File: src/rtl/uart_rx_pkg.sv
// Shared UART definitions: FSM state encodings, frame width and default bit timing.
// A future uart_tx imports this package too.
package uart_rx_pkg;

  localparam int unsigned UartDataBits = 8;
  localparam int unsigned UartIdxW     = $clog2(UartDataBits);

  // 39.75 MHz core clock from the PLL, 115200 baud.
  localparam int unsigned UartClksPerBit = 345;

  typedef enum logic [2:0] {
    UartIdle  = 3'd0,
    UartStart = 3'd1,
    UartData  = 3'd2,
    UartStop  = 3'd3,
    UartBreak = 3'd4
  } uart_state_e;

endpackage

File: src/rtl/uart_rx_sync2.sv
// Two-flop synchronizer for an asynchronous single-bit input.
// Both flops reset to RST_VAL so an idle-high line does not look like an edge.
module uart_rx_sync2 #(
  parameter logic RST_VAL = 1'b1
) (
  input  logic clk_core,
  input  logic reset,
  input  logic i_d,
  output logic o_q
);

  logic r_meta;
  logic r_sync;

  always_ff @(posedge clk_core) begin
    if (reset) begin
      r_meta <= RST_VAL;
      r_sync <= RST_VAL;
    end else begin
      r_meta <= i_d;
      r_sync <= r_meta;
    end
  end

  assign o_q = r_sync;

endmodule

File: src/rtl/uart_rx.sv
// 8N1 UART receiver with a one-entry holding register, valid/ready delivery,
// sticky framing/overrun flags and an active-low flow-control output.
module uart_rx
  import uart_rx_pkg::*;
#(
  parameter int unsigned CLKS_PER_BIT = UartClksPerBit,
  parameter int unsigned CNT_W        = 16
) (
  input  logic       clk_core,
  input  logic       reset,
  input  logic       rxd,
  output logic [7:0] rx_data,
  output logic       rx_valid,
  input  logic       rx_ready,
  output logic       frame_err,
  output logic       overrun,
  input  logic       err_clear,
  output logic       rts_n
);

  localparam logic [CNT_W-1:0]    BitReload  = CNT_W'(CLKS_PER_BIT - 1);
  localparam logic [CNT_W-1:0]    HalfReload = CNT_W'(CLKS_PER_BIT / 2 - 1);
  localparam logic [UartIdxW-1:0] LastIdx    = UartIdxW'(UartDataBits - 1);

  logic w_rxs;

  uart_rx_sync2 #(
    .RST_VAL (1'b1)
  ) u_sync2 (
    .clk_core (clk_core),
    .reset    (reset),
    .i_d      (rxd),
    .o_q      (w_rxs)
  );

  uart_state_e             r_state, w_state_d;
  logic [CNT_W-1:0]        r_cnt, w_cnt_d;
  logic [UartIdxW-1:0]     r_idx, w_idx_d;
  logic [UartDataBits-1:0] r_shift, w_shift_d;
  logic                    w_byte_done;
  logic                    w_frame_set;

  always_ff @(posedge clk_core) begin
    if (reset) begin
      r_state <= UartIdle;
      r_cnt   <= '0;
      r_idx   <= '0;
      r_shift <= '0;
    end else begin
      r_state <= w_state_d;
      r_cnt   <= w_cnt_d;
      r_idx   <= w_idx_d;
      r_shift <= w_shift_d;
    end
  end

  always_comb begin
    w_state_d   = r_state;
    w_cnt_d     = r_cnt;
    w_idx_d     = r_idx;
    w_shift_d   = r_shift;
    w_byte_done = 1'b0;
    w_frame_set = 1'b0;
    unique case (r_state)
      UartIdle: begin
        if (!w_rxs) begin
          w_cnt_d   = HalfReload;
          w_state_d = UartStart;
        end
      end
      UartStart: begin
        if (r_cnt != '0) begin
          w_cnt_d = r_cnt - 1'b1;
        end else if (w_rxs) begin
          // Start bit did not survive to its centre: treat as a glitch.
          w_state_d = UartIdle;
        end else begin
          w_idx_d   = '0;
          w_cnt_d   = BitReload;
          w_state_d = UartData;
        end
      end
      UartData: begin
        if (r_cnt != '0) begin
          w_cnt_d = r_cnt - 1'b1;
        end else begin
          w_shift_d[r_idx] = w_rxs;
          w_cnt_d          = BitReload;
          if (r_idx == LastIdx) begin
            w_state_d = UartStop;
          end else begin
            w_idx_d = r_idx + 1'b1;
          end
        end
      end
      UartStop: begin
        if (r_cnt != '0) begin
          w_cnt_d = r_cnt - 1'b1;
        end else if (w_rxs) begin
          w_byte_done = 1'b1;
          w_state_d   = UartIdle;
        end else begin
          w_frame_set = 1'b1;
          w_state_d   = UartBreak;
        end
      end
      UartBreak: begin
        // Hold off until the line returns high so a break is not read as start bits.
        if (w_rxs) begin
          w_state_d = UartIdle;
        end
      end
      default: w_state_d = UartIdle;
    endcase
  end

  logic [7:0] r_data, w_data_d;
  logic       r_valid, w_valid_d;
  logic       r_frame_err, w_frame_err_d;
  logic       r_overrun, w_overrun_d;
  logic       r_rts_n;
  logic       w_xfer;
  logic       w_ovr_set;

  assign w_xfer    = r_valid & rx_ready;
  assign w_ovr_set = w_byte_done & r_valid & ~w_xfer;

  always_comb begin
    w_data_d      = r_data;
    w_valid_d     = r_valid;
    w_frame_err_d = r_frame_err;
    w_overrun_d   = r_overrun;
    if (w_byte_done && (!r_valid || w_xfer)) begin
      w_data_d  = r_shift;
      w_valid_d = 1'b1;
    end else if (w_xfer) begin
      w_valid_d = 1'b0;
    end
    // A set event in the same cycle as err_clear takes priority.
    if (w_frame_set) begin
      w_frame_err_d = 1'b1;
    end else if (err_clear) begin
      w_frame_err_d = 1'b0;
    end
    if (w_ovr_set) begin
      w_overrun_d = 1'b1;
    end else if (err_clear) begin
      w_overrun_d = 1'b0;
    end
  end

  always_ff @(posedge clk_core) begin
    if (reset) begin
      r_data      <= '0;
      r_valid     <= 1'b0;
      r_frame_err <= 1'b0;
      r_overrun   <= 1'b0;
      r_rts_n     <= 1'b0;
    end else begin
      r_data      <= w_data_d;
      r_valid     <= w_valid_d;
      r_frame_err <= w_frame_err_d;
      r_overrun   <= w_overrun_d;
      r_rts_n     <= w_valid_d;
    end
  end

  assign rx_data   = r_data;
  assign rx_valid  = r_valid;
  assign frame_err = r_frame_err;
  assign overrun   = r_overrun;
  assign rts_n     = r_rts_n;

endmodule
File: config.mk
export PLATFORM = asap7
export DESIGN_NAME = uart_rx
export DESIGN_NICKNAME = d
export VERILOG_FILES = /design/src/rtl/uart_rx_pkg.sv /design/src/rtl/uart_rx_sync2.sv /design/src/rtl/uart_rx.sv
export SDC_FILE = /design/constraint.sdc
export NUM_CORES = 1
export LEC_CHECK = 0
export ABC_AREA = 1
export BUFFER_PORTS_ARGS = -buffer_cell BUFx2_ASAP7_75t_R
export CORE_MARGIN = 1.2
export CORE_UTILIZATION = 55
export CORNER = WC
export CTS_CLUSTER_DIAMETER = 5
export DETAILED_ROUTE_END_ITERATION = 6
export HOLD_SLACK_MARGIN = 2.0
export PLACE_DENSITY = 0.75
export RECOVER_POWER = 25
export SYNTH_ARGS = -nofsm -noshare
export SYNTH_HDL_FRONTEND = slang
export SYNTH_SLANG_ARGS = --single-unit
export TNS_END_PERCENT = 5
File: constraint.sdc
# times in ps, capacitances in fF
create_clock -name clk_core -period 500 [get_ports clk_core]
set_input_delay 50 -clock clk_core [delete_from_list [all_inputs] [get_ports clk_core]]
set_output_delay 50 -clock clk_core [all_outputs]
set_load 1 [all_outputs]
File: asap7_excerpts/config.mk
# From asap7/config.mk (excerpt)
# The design's config.mk overrides what is set with ?=.
export DONT_USE_CELLS          = *x1p*_ASAP7* *xp*_ASAP7*
export DONT_USE_CELLS          += SDF* ICG*
export MIN_ROUTING_LAYER       ?= M2
export MIN_CLK_ROUTING_LAYER   ?= M4
export MAX_ROUTING_LAYER       ?= M7
File: asap7_excerpts/tech.lef
# From asap7/lef/asap7_tech_1x_201209.lef (excerpt)
LAYER M1
  TYPE ROUTING ;
  DIRECTION VERTICAL ;
  PITCH 0.036 ;
  WIDTH 0.018 ;
END M1
LAYER M2
  TYPE ROUTING ;
  DIRECTION HORIZONTAL ;
  WIDTH 0.018 ;
  PITCH 0.045 0.036 ;
END M2
LAYER M3
  TYPE ROUTING ;
  DIRECTION VERTICAL ;
  PITCH 0.036 ;
  WIDTH 0.018 ;
END M3
LAYER M4
  TYPE ROUTING ;
  DIRECTION HORIZONTAL ;
  PITCH 0.048 ;
  WIDTH 0.024 ;
END M4
LAYER M5
  TYPE ROUTING ;
  DIRECTION VERTICAL ;
  PITCH 0.048 ;
  WIDTH 0.024 ;
END M5
LAYER M6
  TYPE ROUTING ;
  DIRECTION HORIZONTAL ;
  PITCH 0.064 ;
  WIDTH 0.032 ;
END M6
LAYER M7
  TYPE ROUTING ;
  DIRECTION VERTICAL ;
  PITCH 0.064 ;
  WIDTH 0.032 ;
  TYPE ROUTING ;
  DIRECTION VERTICAL ;
END M7
# From asap7/lef/asap7sc7p5t_28_R_1x_220121a.lef (excerpt)
SITE asap7sc7p5t
  CLASS CORE ;
  SIZE 0.054 BY 0.270 ;
END asap7sc7p5t
File: asap7_excerpts/setRC.tcl
# From asap7/setRC.tcl (excerpt)
# Resistance in kohm and capacitance in fF, per um of wire. Final timing uses extracted values instead.
set_layer_rc -layer M2 -resistance 4.62311E-02 -capacitance 1.84542E-01
set_layer_rc -layer M3 -resistance 3.63251E-02 -capacitance 1.53955E-01
set_layer_rc -layer M4 -resistance 2.03083E-02 -capacitance 1.89434E-01
set_layer_rc -layer M5 -resistance 1.93005E-02 -capacitance 1.71593E-01
set_layer_rc -layer M6 -resistance 1.18619E-02 -capacitance 1.76146E-01
set_layer_rc -layer M7 -resistance 1.25311E-02 -capacitance 1.47030E-01
set_wire_rc -signal -resistance 3.23151E-02 -capacitance 1.73323E-01
set_wire_rc -clock -resistance 5.13971E-02 -capacitance 1.44549E-01
File: asap7_excerpts/cells.lib
/* An excerpt, not the whole library; the values are those that the flow read. Cells: for some kinds
   of gate, the type with the most instances after synthesis of run 1. It also covers part of the
   worst setup path after layout of run 1. Some of that path's arcs have their delay table, with
   only the index points near the path's slews and loads. Units and nominal conditions, the same in
   each file, are given once. Other cells, attributes and tables are omitted. */
/* asap7/lib/NLDM/asap7sc7p5t_AO_RVT_SS_nldm_211120.lib.gz */
library (asap7sc7p5t_AO_RVT_SS_nldm_211120) {
  delay_model : table_lookup;
  capacitive_load_unit (1,ff);
  leakage_power_unit : "1pW";
  time_unit : "1ps";
  voltage_unit : "1V";
  nom_temperature : 100;
  nom_voltage : 0.63;
  operating_conditions (PVT_0P63V_100C) {
    process : 1;
    temperature : 100;
    voltage : 0.63;
  }
  lu_table_template (delay_template_7x7_x1) {
    variable_1 : input_net_transition;
    variable_2 : total_output_net_capacitance;
  }
  cell (AOI21x1_ASAP7_75t_R) {
    area : 0.11664;
    pin (Y) {
      direction : output;
      function : "(!A1 * !B) + (!A2 * !B)";
      timing () {
        related_pin : "A2";
        timing_sense : negative_unate;
        timing_type : combinational;
        cell_rise (delay_template_7x7_x1) {
          index_1 ("10, 20, 40");
          index_2 ("5.76, 11.52");
          values ( \
            "48.3105, 84.7338", \
            "50.951, 87.3792", \
            "55.9967, 92.5412" \
          );
        }
      }
    }
    pin (A1) {
      direction : input;
      capacitance : 1.02945;
    }
    pin (A2) {
      direction : input;
      capacitance : 0.885352;
    }
    pin (B) {
      direction : input;
      capacitance : 1.06635;
    }
  }
}
/* asap7/lib/NLDM/asap7sc7p5t_INVBUF_RVT_SS_nldm_220122.lib.gz */
library (asap7sc7p5t_INVBUF_RVT_SS_nldm_211120) {
  lu_table_template (delay_template_7x7_x1) {
    variable_1 : input_net_transition;
    variable_2 : total_output_net_capacitance;
  }
  cell (BUFx6f_ASAP7_75t_R) {
    area : 0.1458;
    pin (Y) {
      direction : output;
      function : "A";
      timing () {
        related_pin : "A";
        timing_sense : positive_unate;
        timing_type : combinational;
        cell_rise (delay_template_7x7_x1) {
          index_1 ("80, 160, 320");
          index_2 ("5.76, 11.52");
          values ( \
            "45.89, 52.7456", \
            "59.2984, 66.3618", \
            "77.3622, 84.9622" \
          );
        }
      }
    }
    pin (A) {
      direction : input;
      capacitance : 1.11924;
    }
  }
  cell (INVx1_ASAP7_75t_R) {
    area : 0.04374;
    leakage_power () {
      value : 707.158;
    }
    pin (Y) {
      direction : output;
      function : "!A";
    }
    pin (A) {
      direction : input;
      capacitance : 0.578766;
    }
  }
}
/* asap7/lib/NLDM/asap7sc7p5t_SEQ_RVT_SS_nldm_220123.lib */
library (asap7sc7p5t_SEQ_RVT_SS_nldm_220123) {
  lu_table_template (delay_template_7x7) {
    variable_1 : input_net_transition;
    variable_2 : total_output_net_capacitance;
  }
  cell (DFFHQNx1_ASAP7_75t_R) {
    area : 0.2916;
    leakage_power () {
      value : 3148.24;
    }
    pin (QN) {
      direction : output;
      function : "IQN";
      timing () {
        related_pin : "CLK";
        timing_sense : non_unate;
        timing_type : rising_edge;
        cell_fall (delay_template_7x7) {
          index_1 ("40, 80");
          index_2 ("1.44, 2.88, 5.76");
          values ( \
            "89.5065, 102.591, 121.647", \
            "100.137, 113.216, 132.27" \
          );
        }
      }
    }
    pin (CLK) {
      direction : input;
      capacitance : 0.446638;
    }
    pin (D) {
      direction : input;
      capacitance : 0.524726;
    }
    ff (IQN,IQNN) {
      clocked_on : "CLK";
      next_state : "!D";
    }
  }
}
/* asap7/lib/NLDM/asap7sc7p5t_SIMPLE_RVT_SS_nldm_211120.lib.gz */
library (asap7sc7p5t_SIMPLE_RVT_SS_nldm_211120) {
  lu_table_template (delay_template_7x7_x1) {
    variable_1 : input_net_transition;
    variable_2 : total_output_net_capacitance;
  }
  cell (NAND2x1_ASAP7_75t_R) {
    area : 0.08748;
    leakage_power () {
      value : 1019.9;
    }
    pin (Y) {
      direction : output;
      function : "(!A) + (!B)";
      timing () {
        related_pin : "A";
        timing_sense : negative_unate;
        timing_type : combinational;
        cell_rise (delay_template_7x7_x1) {
          index_1 ("40, 80");
          index_2 ("1.44, 2.88");
          values ( \
            "32.5429, 42.1174", \
            "44.0199, 56.3233" \
          );
        }
      }
    }
    pin (A) {
      direction : input;
      capacitance : 0.924899;
    }
    pin (B) {
      direction : input;
      capacitance : 0.924444;
    }
  }
}
* Word level (Yosys, flattened, before mapping)
Cells that the tools add are included.
Word-level totals: flip-flop bits (word level) 43, input bits 5, output and inout port bits 12, word-level logic and storage cells 83
Cells by class: $add $sub $neg 2, magnitude comparators 2, equal/unequal tests 15, muxes and demuxes 34, bitwise operators 5, reductions and logical operators 15
Operators by type and width (count):
- $mux W16 | 5
- $pmux W16 S4 | 1
- $mux W3 | 11
- $ne A2 B2 Y1 const B | 8
- $reduce_bool A16 Y1 | 1
- $sub A16 B1 Y16 const B | 1
- $pmux W3 S5 | 1
- $mux W1 | 12
- $bwmux W8 | 1
- $reduce_bool A2 Y1 | 4
- $eq A3 B2 Y1 const B | 2
- $eq A3 B3 Y1 const B | 2
- $pmux W3 S2 | 1
- $reduce_and A6 Y1 | 1
- $reduce_and A5 Y1 | 1
- $lt A3 B4 Y1 const B | 1
- $reduce_and A4 Y1 | 1
- $reduce_bool A4 Y1 | 1
- $add A3 B1 Y3 const B | 1
- $and A1 B1 Y1 | 3
- $demux W1 S3 | 1
- $eq A3 B1 Y1 const B | 1
- $ge A3 B1 Y1 const B | 1
- $logic_not A3 Y1 | 1
- 8 further kinds | 10

* Depth between registers and ports, before layout
Gate-level depths: netlist of run 1.
depth after elaboration 6, gate-level depth with buffers 9, gate-level depth less buffers 9

* By module
From an unflattened synthesis of run 1, not the netlist that was laid out.
Second synthesis, totals: cell total of the unflattened synthesis 302, area, all modules 36.013 sq um
By module, submodules not included:
- uart_rx | times used 1, cells each 295, area an instance 34.992 sq um, seq. area each 11.956 sq um
- uart_rx_sync2 | times used 1, cells each 7, area an instance 1.021 sq um, seq. area each 0.583 sq um

* Least setup slack after synthesis of run 1
Ideal clock, no wire load.
path kind reg-to-reg, start point register r_cnt[0], end point register r_cnt[11], setup time 10.6 ps, arrival 413.2 ps, data required time 489.4 ps, path slack 76.2 ps, stages on the path, launching flop included 10, buffers on the path 1, period minus slack after synthesis 423.8 ps, cell sequence DFFHQNx1 NAND2x2 NOR2x2 NAND2x2 NOR2x2 AOI21x1 BUFx6f AOI21x1 NAND2x2 NOR2x2
On the way: longest elaborated chain between the ends 3
Ends and longest elaborated chain:
- from (decl) | line uart_rx.sv:37 | logic [CNT_W-1:0] r_cnt, w_cnt_d;
- from (signal assigned) | line uart_rx.sv:51 | r_cnt <= w_cnt_d;
- $sub A16 B1 Y16 / $reduce_bool A16 Y1 (equally long branches)
- $mux W16 (tied with other cells) | line uart_rx.sv:97 | if (r_cnt != '0) begin
- $pmux W16 S4 / $reduce_and A4 Y1 (equally long branches)
Several ways; a longest one is shown, not always the timed one. The select of a mux whose other input is x is not followed. A chain may end at the register's enable or synchronous reset.

* Worst setup path in the final report of run 1
start point register r_cnt[6], end point register r_cnt[12]
The elaborated chain is that of the path after synthesis.

* Use of the excerpt's cells after synthesis of run 1
Cells by type:
- INVx1 | count 50, area 2.187 sq um
- DFFHQNx1 | count 43, area 12.539 sq um
- NAND2x1 | count 42, area 3.674 sq um
- AOI21x1 | count 41, area 4.782 sq um
- BUFx6f | count 1, area 0.146 sq um
- other types (21) | count 149, area 15.324 sq um
- all cells | count 326, area 38.652 sq um

* Cell delays on the worst setup path of the routed design of run 1
With extracted wires. A load is pins plus wire; the timer also models wire resistance, so a delay can differ from the table's value at that load.
Launch: path kind reg-to-reg, launch clock arrival 81.6 ps
Arcs:
- DFFHQNx1 | arc CLK -> QN, edge in and out rise -> fall, input wire delay 0.0 ps, slew at the input 62.7 ps, fanout 4, load capacitance 3.00 fF, cell delay 109.3 ps
- NAND2x1 | arc A -> Y, edge in and out fall -> rise, input wire delay 0.2 ps, slew at the input 56.4 ps, fanout 2, load capacitance 2.26 fF, cell delay 43.3 ps
- NOR2x1 | arc A -> Y, edge in and out rise -> fall, input wire delay 0.2 ps, slew at the input 50.9 ps, fanout 3, load capacitance 3.77 fF, cell delay 44.0 ps
- NAND2x2 | arc B -> Y, edge in and out fall -> rise, input wire delay 0.2 ps, slew at the input 51.9 ps, fanout 4, load capacitance 4.86 fF, cell delay 39.8 ps
- NOR2x2 | arc A -> Y, edge in and out rise -> fall, input wire delay 0.5 ps, slew at the input 49.7 ps, fanout 2, load capacitance 1.53 fF, cell delay 25.9 ps
- AOI21x1 | arc A2 -> Y, edge in and out fall -> rise, input wire delay 0.1 ps, slew at the input 23.9 ps, fanout 10, load capacitance 9.67 fF, cell delay 75.8 ps
- BUFx6f | arc A -> Y, edge in and out rise -> rise, input wire delay 1.8 ps, slew at the input 151.8 ps, fanout 8, load capacitance 8.06 fF, cell delay 60.5 ps
- NAND2x1 | arc B -> Y, edge in and out rise -> fall, input wire delay 0.4 ps, slew at the input 30.0 ps, fanout 2, load capacitance 2.11 fF, cell delay 23.2 ps
- OAI21x1 | arc A2 -> Y, edge in and out fall -> rise, input wire delay 0.2 ps, slew at the input 29.4 ps, fanout 1, load capacitance 1.11 fF, cell delay 23.5 ps
- AOI21x1 | arc A2 -> Y, edge in and out rise -> fall, input wire delay 0.1 ps, slew at the input 31.6 ps, fanout 1, load capacitance 0.58 fF, cell delay 16.2 ps
At the end point: arrival 547.0 ps, data required time 584.7 ps, path slack 37.7 ps

==> flow_metrics.env, run 1 <==
export IMPL_status="finished clean"
export IMPL_worst_pin_slew_ps=157.8
export IMPL_seq_power_share=0.323
export IMPL_grt_max_degree=19
export IMPL_grt_usage=0.06672
export IMPL_postSynthAreaPerCell_sq_um=0.1186
export IMPL_critPathLaunch="r_cnt[6]"
export IMPL_cts_clk_slew_worst_paths_ps=63
export IMPL_num_rows=30
export IMPL_endpoint_kind="flip-flop"
export IMPL_rr_endpoint="r_cnt[12]"
export IMPL_grt_ovfl_total=0
export IMPL_synth_seq_area_share=0.3244
export IMPL_synth_top_cell_by_area="DFFHQNx1"
export IMPL_worst_clock_skew_ps=9.811
export IMPL_place_hpwl_microns=461.4
export IMPL_wl_per_cell_microns=1.421
export IMPL_p_sw_mw=0.1379
export IMPL_drc=0
export IMPL_cts_num_sinks=43
export IMPL_dpl_worst_slack_ps=47.64
export IMPL_netlist_area_sq_um=38.65
export IMPL_drtAntennaViolNets=0
export IMPL_via_count=2553
export IMPL_placed_area_sq_um=41.48
export IMPL_peakVddDrop_v=0.002636
export IMPL_syn_nets=331
export IMPL_pwr_density_cell_nw_per_um2=7499
export IMPL_crit_required_ps=585
export IMPL_area_delta_synth_final_pct=10.15
export IMPL_critPathBufInv=1
export IMPL_cts_buffer_depth=2
export IMPL_clock_latency_ps=85
export IMPL_tns_ps=0
export IMPL_io_buffers=16
export IMPL_fp_dieH_microns=10.78
export IMPL_drv_cap=0
export IMPL_slew_headroom=0.5070
export IMPL_gp_congestion=0.5504
export IMPL_power_frac_clock=0.166
export IMPL_ctsHoldBuffers=2
export IMPL_tritoncts="done"
export IMPL_crit_end="r_cnt[12]"
export IMPL_finalSetupViolCount=0
export IMPL_power_share_switching=0.4320
export IMPL_setup_ws_ps=37.74
export IMPL_cts_root_buf="BUFx2"
export IMPL_netlist_area_leader_share=0.3244
export IMPL_post_cts_setup_buffers=0
export IMPL_routed_via_density=6.212
export IMPL_critPathKind="reg2reg"
export IMPL_postLayoutCellArea_sq_um=42.57
export IMPL_start_util=0.5738
export IMPL_fmax_mhz=2163
export IMPL_finalMaxSlewViolations=0
export IMPL_yosys_warnings=1
export IMPL_htreeDepth=2
export IMPL_die_width_microns=10.78
export IMPL_cp_num_cells=9
export IMPL_grt_pass1_wl_microns=1012
export IMPL_ys_types=26
export IMPL_cts_buffers=5
export IMPL_cp_top_family="simple AND/OR/NAND/NOR gates"
export IMPL_drive_gt1_frac=0.2336
export IMPL_grt_pass1_vias=2320
export IMPL_synth_top_cells_by_area="DFFHQNx1 32%, AOI21x1 12%, NAND2x1 9.5%"
export IMPL_io_pins=17
export IMPL_synthesis_instances=326
export IMPL_crit_chain="NAND2x1 -> NOR2x1 -> NAND2x2 -> NOR2x2 -> AOI21x1 -> BUFx6f -> NAND2x1 -> OAI21x1 -> AOI21x1"
export IMPL_critPathArrivalTime_ps=547
export IMPL_hold_viol=0
export IMPL_cpPeakStageDelay_ps=109
export IMPL_ys_ff_latch=43
export IMPL_pwr_share_comb=0.511
export IMPL_diodes=0
export IMPL_critPathSlowestCell="DFFHQNx1"
export IMPL_min_period_ps=462.3
export IMPL_p_int_mw=0.1808
export IMPL_totalWireLength_microns=584
export IMPL_r2r_cells=9
export IMPL_core_area_sq_um=67.36
export IMPL_fin_crit_sh=0.9245
export IMPL_nets=355
export IMPL_cellLeakagePower_nw=513.1
export IMPL_worst_setup_path_start_kind="flip-flop"
export IMPL_min_path_type="in2reg"
export IMPL_r2r_slack_ps=38
export IMPL_cp_max_fo=10
export IMPL_post_cts_resize_count=0
export IMPL_fp_dieArea_sq_um=116.3
export IMPL_first_iter_violations=72
export IMPL_dr_pass1_iters=2
export IMPL_r2r_start="r_cnt[6]"
export IMPL_rsz0062_at_grt="no"
[cell usage in the layout, fill, tap and decap left out, drive strengths merged]
cell	instances
OR2	8
BUF	33
XNOR2	1
OR3	13
OA211	1
AND3	9
NOR2	28
OA21	8
AND4	1
NAND3	12
AOI21	41
NAND2	47
NOR3	1
INV	54
AO21	19
AND2	15
DFFHQN	43
OAI21	14
XOR2	3
[area by class of cell]
cell class	instances	area (sq um)
fill	379	24.79
multi-input combinational	221	22.93
sequential	43	12.54
inverter	52	2.333
timing repair buffer	27	2.070
tap	60	1.750
clock buffer	6	0.8019
clock inverter	2	0.1458
[stage by stage]
stage	hold slack, ps	power [mW]	util	instances
detailed placement	67.80	0.2696	0.6158	401
global route	8.457	0.3335	0.6320	411
CTS	14.05	0.3205	0.6320	411
floorplan	66.36	0.2503	-	326
global placement	67.75	0.2683	0.6158	401
finish	17.04	0.3193	0.6320	411
[worst min-delay path by stage]
stage / end / depth (start not counted) / slack [ps] / start
detailed placement: u_sync2.o_q / 1 / 68 / u_sync2.r_meta
global route: u_sync2.r_meta / 3 / 8 / rxd
finish: u_sync2.r_meta / 3 / 17 / rxd
floorplan: u_sync2.r_meta / 1 / 66 / rxd
CTS: u_sync2.r_meta / 3 / 14 / rxd
global placement: u_sync2.o_q / 1 / 68 / u_sync2.r_meta
[state kept, by name (all words and copies together) (netlist names)]
name	cells
rts_n	1
r_cnt	16
r_shift	8
rx_data	8
u_sync2.r_meta	1
overrun	1
r_idx	3
frame_err	1
r_state	3
u_sync2.o_q	1
[power by group through the flow]
stage | logic, mW | registers (mW) | clock network [mW]
floorplan | 0.145 | 0.106 | 0
global placement | 0.162 | 0.107 | 0
detailed placement | 0.163 | 0.107 | 0
CTS | 0.163 | 0.103 | 0.0537
global route | 0.173 | 0.104 | 0.0564
finish | 0.163 | 0.103 | 0.0529
[metal layers]
metal	track usage	share of wire	wire length (microns)
M4	0.01949	0.075	44
M5	0.01544	0.015	9
M2	0.1630	0.44	259
M7	0	0	0
M6	0	0	0
M3	0.1261	0.46	270
[cell usage after synthesis (all sizes together)]
master   n
AND2    15
AND3     9
AND4     1
AO21    19
AOI21   41
BUF     10
DFFHQN  43
INV     52
NAND2   47
NAND3   12
NOR2    28
NOR3     1
OA21     8
OA211    1
OAI21   14
OR2      8
OR3     13
XNOR2    1
XOR2     3
[worst min-delay path: cells and delay by family]
kind	cells	cell delay, ps
buffers and inverters	2	49
and+or+nand+nor	1	32
[cell families (layout without fill, tap and decap cells)]
group           count (synthesis)  in the layout  synth area share
simple gates                  134            134            0.3436
compound gates                 83             83            0.2331
buf+inv                        62             87           0.08223
flops                          43             43            0.3244
xor+xnor                        4              4           0.01660
(Power assumes the default switching activity.)
==> run 2, diff against run 1 <==
BUFFER_PORTS_ARGS = unset   (was -buffer_cell BUFx2_ASAP7_75t_R)
DONT_BUFFER_PORTS = 1   (was unset)
PLACE_DENSITY = 0.73   (was 0.75)
==> run 2 against run 1 <==
Non-clock buffer count decreased by 11. Register-to-register slack got worse by 8 ps. Wire length decreased by 1.2%. Setup slack got worse by 7.6 ps. Sequential power about the same. Global-route usage decreased by 0.15 points.
==> flow_metrics.env, run 2 (synthesis results as in run 1) <==
export IMPL_p_int_mw=0.1818
export IMPL_critPathArrivalTime_ps=528
export IMPL_final_cell_count_no_fill=400
export IMPL_core_area_sq_um=67.36
export IMPL_hold_viol=0
export IMPL_status="finished clean"
export IMPL_cpPeakStageDelay_ps=114
export IMPL_min_path_type="in2reg"
export IMPL_io_pins=17
export IMPL_endpoint_kind="flip-flop"
export IMPL_place_hpwl_microns=448
export IMPL_slew_headroom=0.06778
export IMPL_p_sw_mw=0.1352
export IMPL_peakVddDrop_v=0.002389
export IMPL_nets=344
export IMPL_worst_setup_path_start_kind="flip-flop"
export IMPL_fmax_mhz=2128
export IMPL_postLayoutCellArea_sq_um=41.76
export IMPL_via_count=2483
export IMPL_start_util=0.5738
export IMPL_area_delta_synth_final_pct=8.033
export IMPL_first_iter_violations=47
export IMPL_finalSetupViolCount=0
export IMPL_clock_latency_ps=82
export IMPL_place_inst=382
export IMPL_tns_ps=0
export IMPL_routed_via_density=6.208
export IMPL_dr_pass1_iters=2
export IMPL_num_rows=30
export IMPL_gr_usage_m2=0.1627
export IMPL_worst_clock_skew_ps=9.087
export IMPL_use_m4=0.01701
export IMPL_cts_num_sinks=43
export IMPL_final_cell_mix="50 x INVx1, 43 x DFFHQNx1, 42 x NAND2x1, 41 x AOI21x1, 25 x NOR2x1"
export IMPL_gp_congestion=0.5408
export IMPL_regMostFlops="r_cnt"
export IMPL_grt_max_degree=34
export IMPL_gr_max_usage_layer="M2"
export IMPL_rsz0062_at_grt="no"
export IMPL_grt_pass1_vias=2308
export IMPL_cts_root_buf="BUFx2"
export IMPL_pwr_density_cell_nw_per_um2=7602
export IMPL_fp_dieArea_sq_um=116.3
export IMPL_r2r_slack_ps=30
export IMPL_drv_cap=0
export IMPL_grt_pass1_wl_microns=1004
export IMPL_finalMaxSlewViolations=0
export IMPL_drtAntennaViolNets=0
export IMPL_seq_power_share=0.322
export IMPL_power_share_switching=0.4259
export IMPL_drive_gt1_frac=0.2088
export IMPL_fin_crit_sh=0.9397
export IMPL_grt_ovfl_total=0
export IMPL_critPathSlowestCell="DFFHQNx1"
export IMPL_totalWireLength_microns=577
export IMPL_final_common_cell="INVx1"
export IMPL_cts_buffers=5
export IMPL_die_width_microns=10.78
export IMPL_cts_buffer_depth=2
export IMPL_power_frac_clock=0.169
export IMPL_cellLeakagePower_nw=487.6
export IMPL_grt_use_m3=0.1220
export IMPL_min_period_ps=469.9
export IMPL_htreeDepth=2
export IMPL_drc=0
export IMPL_fin_total_pwr_mw=0.3175
export IMPL_setup_ws_ps=30.15
export IMPL_pwr_share_comb=0.509
export IMPL_wl_per_cell_microns=1.443
export IMPL_worst_pin_slew_ps=298.3
export IMPL_largest_reg_flops=16
export IMPL_crit_chain="NAND2x2 -> NOR2x2 -> NAND2x2 -> NOR2x2 -> AOI21x1 -> BUFx3 -> AOI21x1 -> INVx4 -> AOI21x1"
export IMPL_grt_usage=0.06527
export IMPL_critPathKind="reg2reg"
export IMPL_cp_max_fo=8
export IMPL_fp_dieH_microns=10.78
export IMPL_diodes=0
export IMPL_tritoncts="done"
export IMPL_placed_area_sq_um=40.01
export IMPL_crit_required_ps=558
export IMPL_io_buffers=0
export IMPL_dpl_worst_slack_ps=11.79
export IMPL_crit_top_cell="AOI21x1"
export IMPL_fillers=387
export IMPL_cts_clk_slew_worst_paths_ps=59
-- run 2: worst paths after layout --
kind | end | from | depth (start not counted)
setup / recovery | r_cnt[12] | r_cnt[0] | 9
setup reg to reg | r_cnt[12] | r_cnt[0] | 9
hold / removal | overrun | err_clear | 3
hold reg to reg | u_sync2.o_q | u_sync2.r_meta | 1
-- run 2: area by class of cell --
type	instances	area, sq um	area share
Multi-Input combinational cell	221	22.93	0.5492
Sequential cell	43	12.54	0.3003
Inverter	52	2.333	0.05587
Tap cell	60	1.750	0.04190
Timing Repair Buffer	16	1.225	0.02933
Clock buffer	8	0.9769	0.02339
-- run 2: layer usage --
layer / vias to the layer above / routed length [microns]
M7: - / 0
M6: 0 / 0
M5: 0 / 11
M4: 12 / 44
M3: 84 / 260
M2: 1326 / 261
M1: 1061 / -
-- run 2: worst max-delay path: cells and delay by family (launching register included) --
kind                   cells  cell delay [ps]
DFF                        1              114
AOI/OAI and AO/OA          3              105
buffers and inverters      2               77
and+or+nand+nor            4              147
-- run 2: per-stage QoR --
step / hold slack [ps] / util
floorplan: 66.36 / -
global placement: 45.96 / 0.5939
detailed placement: 45.72 / 0.5939
CTS: 2.614 / 0.6139
global route: 1.707 / 0.6199
finish: 7.259 / 0.6199
-- run 2: power groups by stage --
| stage | logic (mW) | clock network, mW | registers (mW) |
|---|---|---|---|
| 2_1_floorplan | 0.145 | 0 | 0.106 |
| 3_3_place_gp | 0.155 | 0 | 0.106 |
| 3_5_place_dp | 0.156 | 0 | 0.106 |
| 4_1_cts | 0.158 | 0.0547 | 0.103 |
| 5_1_grt | 0.171 | 0.0566 | 0.103 |
| 6_report | 0.162 | 0.0535 | 0.102 |
-- run 2: repair_timing --
action,CTS,global route
setup endpoints to repair,0,9
setup buffers,0,5
hold buffers,4,1
endpoints found under the hold margin,41,3
==> run 3, diff against run 2 <==
SETUP_SLACK_MARGIN = 50.0   (was unset)
==> run 3 against run 2 <==
The run now ends with negative hold slack unresolved. Wire length increased by 2.9%. Clock-buffer cell count unchanged. Clock power about the same. Maximum frequency increased by 5.3%.
==> flow_metrics.env, run 3 (synthesis results as in run 1) <==
export IMPL_status="finished with violations"
export IMPL_violations="negative hold slack"
export IMPL_r2r_slack_ps=54
export IMPL_m3_length_microns=268
export IMPL_routed_via_density=6.255
export IMPL_via_count=2571
export IMPL_diodes=0
export IMPL_tritoncts="done"
export IMPL_clock_latency_ps=82
export IMPL_p_sw_mw=0.1341
export IMPL_fp_dieH_microns=10.78
export IMPL_ctsHoldBuffers=15
export IMPL_top_layer_used="M5"
export IMPL_hold_viol=35
export IMPL_drc=0
export IMPL_wl_m4_microns=51
export IMPL_cts_num_sinks=43
export IMPL_area_delta_synth_final_pct=10.15
export IMPL_htreeDepth=2
export IMPL_power_share_switching=0.4238
export IMPL_num_rows=30
export IMPL_fmax_mhz=2241
export IMPL_drive_gt1_frac=0.2365
export IMPL_gp_congestion=0.5408
export IMPL_io_pins=17
export IMPL_grt_usage=0.06832
export IMPL_fp_dieArea_sq_um=116.3
export IMPL_cts_root_buf="BUFx2"
export IMPL_r2r_cells=9
export IMPL_slew_headroom=0.6333
export IMPL_worst_pin_slew_ps=117.4
export IMPL_drtAntennaViolNets=0
export IMPL_utilization=0.6320
export IMPL_place_hpwl_microns=448
export IMPL_totalWireLength_microns=594
export IMPL_critPathArrivalTime_ps=511
export IMPL_cts_clk_slew_worst_paths_ps=59
export IMPL_start_util=0.5738
export IMPL_power_frac_clock=0.169
export IMPL_peakVddDrop_v=0.002430
export IMPL_hold_depth=1
export IMPL_grt_pass1_vias=2415
export IMPL_pwr_density_cell_nw_per_um2=7430
export IMPL_cts_buffers=5
export IMPL_fin_crit_sh=0.8926
export IMPL_grt_pass1_wl_microns=1049
export IMPL_io_buffers=0
export IMPL_pwr_share_comb=0.509
export IMPL_finalMaxSlewViolations=0
export IMPL_grt_ovfl_total=0
export IMPL_regMostFlops="r_cnt"
export IMPL_cp_max_fo=8
export IMPL_dpl_worst_slack_ps=11.79
export IMPL_crit_required_ps=565
export IMPL_min_path_type="in2reg"
export IMPL_final_cell_mix="50 x INVx1, 43 x DFFHQNx1, 42 x NAND2x1, 41 x AOI21x1, 30 x BUFx2"
export IMPL_cellLeakagePower_nw=510.6
export IMPL_worst_clock_skew_ps=9.380
export IMPL_fin_total_pwr_mw=0.3163
export IMPL_nets=355
export IMPL_whs_ps=-53.58
export IMPL_critPathKind="reg2reg"
export IMPL_seq_power_share=0.321
export IMPL_dr_pass1_iters=4
export IMPL_p_int_mw=0.1817
export IMPL_core_area_sq_um=67.36
export IMPL_cts_buffer_depth=2
export IMPL_drt_m2_wl_microns=260
export IMPL_rsz0062_at_grt="yes"
export IMPL_endpoint_kind="flip-flop"
export IMPL_grt_max_degree=34
export IMPL_finalSetupViolCount=0
export IMPL_final_common_cell="INVx1"
export IMPL_die_width_microns=10.78
export IMPL_worst_setup_path_start_kind="flip-flop"
export IMPL_setup_ws_ps=53.71
export IMPL_min_period_ps=446.3
export IMPL_first_iter_violations=62
export IMPL_largest_reg_flops=16
export IMPL_wl_per_cell_microns=1.445
export IMPL_drv_cap=0
export IMPL_tns_ps=0
-- run 3: changes by cell type in the layout (fill, tap and decap cells not counted), sizes merged --
cell  before  now
BUF       24   35
-- run 3: per-stage QoR --
step,instances,instance area (sq um)
2_1_floorplan,326,38.65
3_3_place_gp,382,40.01
3_5_place_dp,382,40.01
4_1_cts,411,42.56
5_1_grt,411,42.57
6_report,411,42.57
-- run 3: area by class of cell --
cell class                 count  area, sq um
fill                         386        24.79
inverter                      52        2.333
tap                           60        1.750
timing repair buffer          27        2.027
sequential                    43        12.54
clock buffer                   8       0.9769
multi-input combinational    221        22.95
-- run 3: timing repair --
item                                    CTS  global route
resized for setup                         1             1
pin swaps                                 1             0
hold endpoints to repair                 41            36
setup buffers                             6             0
endpoints found under the setup margin   21            22
-- run 3: final timing paths --
check	to	startpoint
worst max-delay path	r_shift[4]	r_cnt[0]
worst min-delay path	r_cnt[2]	reset
worst max register to register	r_shift[4]	r_cnt[0]
worst min register to register	u_sync2.o_q	u_sync2.r_meta
-- run 3: metal layers --
| metal | vias up | GRT usage |
|---|---|---|
| M5 | 0 | 0.01580 |
| M4 | 16 | 0.01772 |
| M6 | 0 | 0 |
| M2 | 1379 | 0.1675 |
| M7 | - | 0 |
| M1 | 1083 | - |
| M3 | 93 | 0.1301 |
-- run 3: power groups by stage --
stage	registers (mW)	logic, mW	clock network [mW]
6_report	0.102	0.161	0.0536
5_1_grt	0.102	0.170	0.0565
4_1_cts	0.102	0.161	0.0547
3_5_place_dp	0.106	0.156	0
3_3_place_gp	0.106	0.155	0
2_1_floorplan	0.106	0.145	0
-- run 3: worst max-delay path: stages, from the launching register on --
cell      delay (ps)
DFFHQNx1         105
NAND2x2           38
NOR2x2            42
NAND2x2           42
NOR2x2            43
NAND2x1           41
INVx1             28
AO21x1            40
AOI21x1           18
BUFx2             29
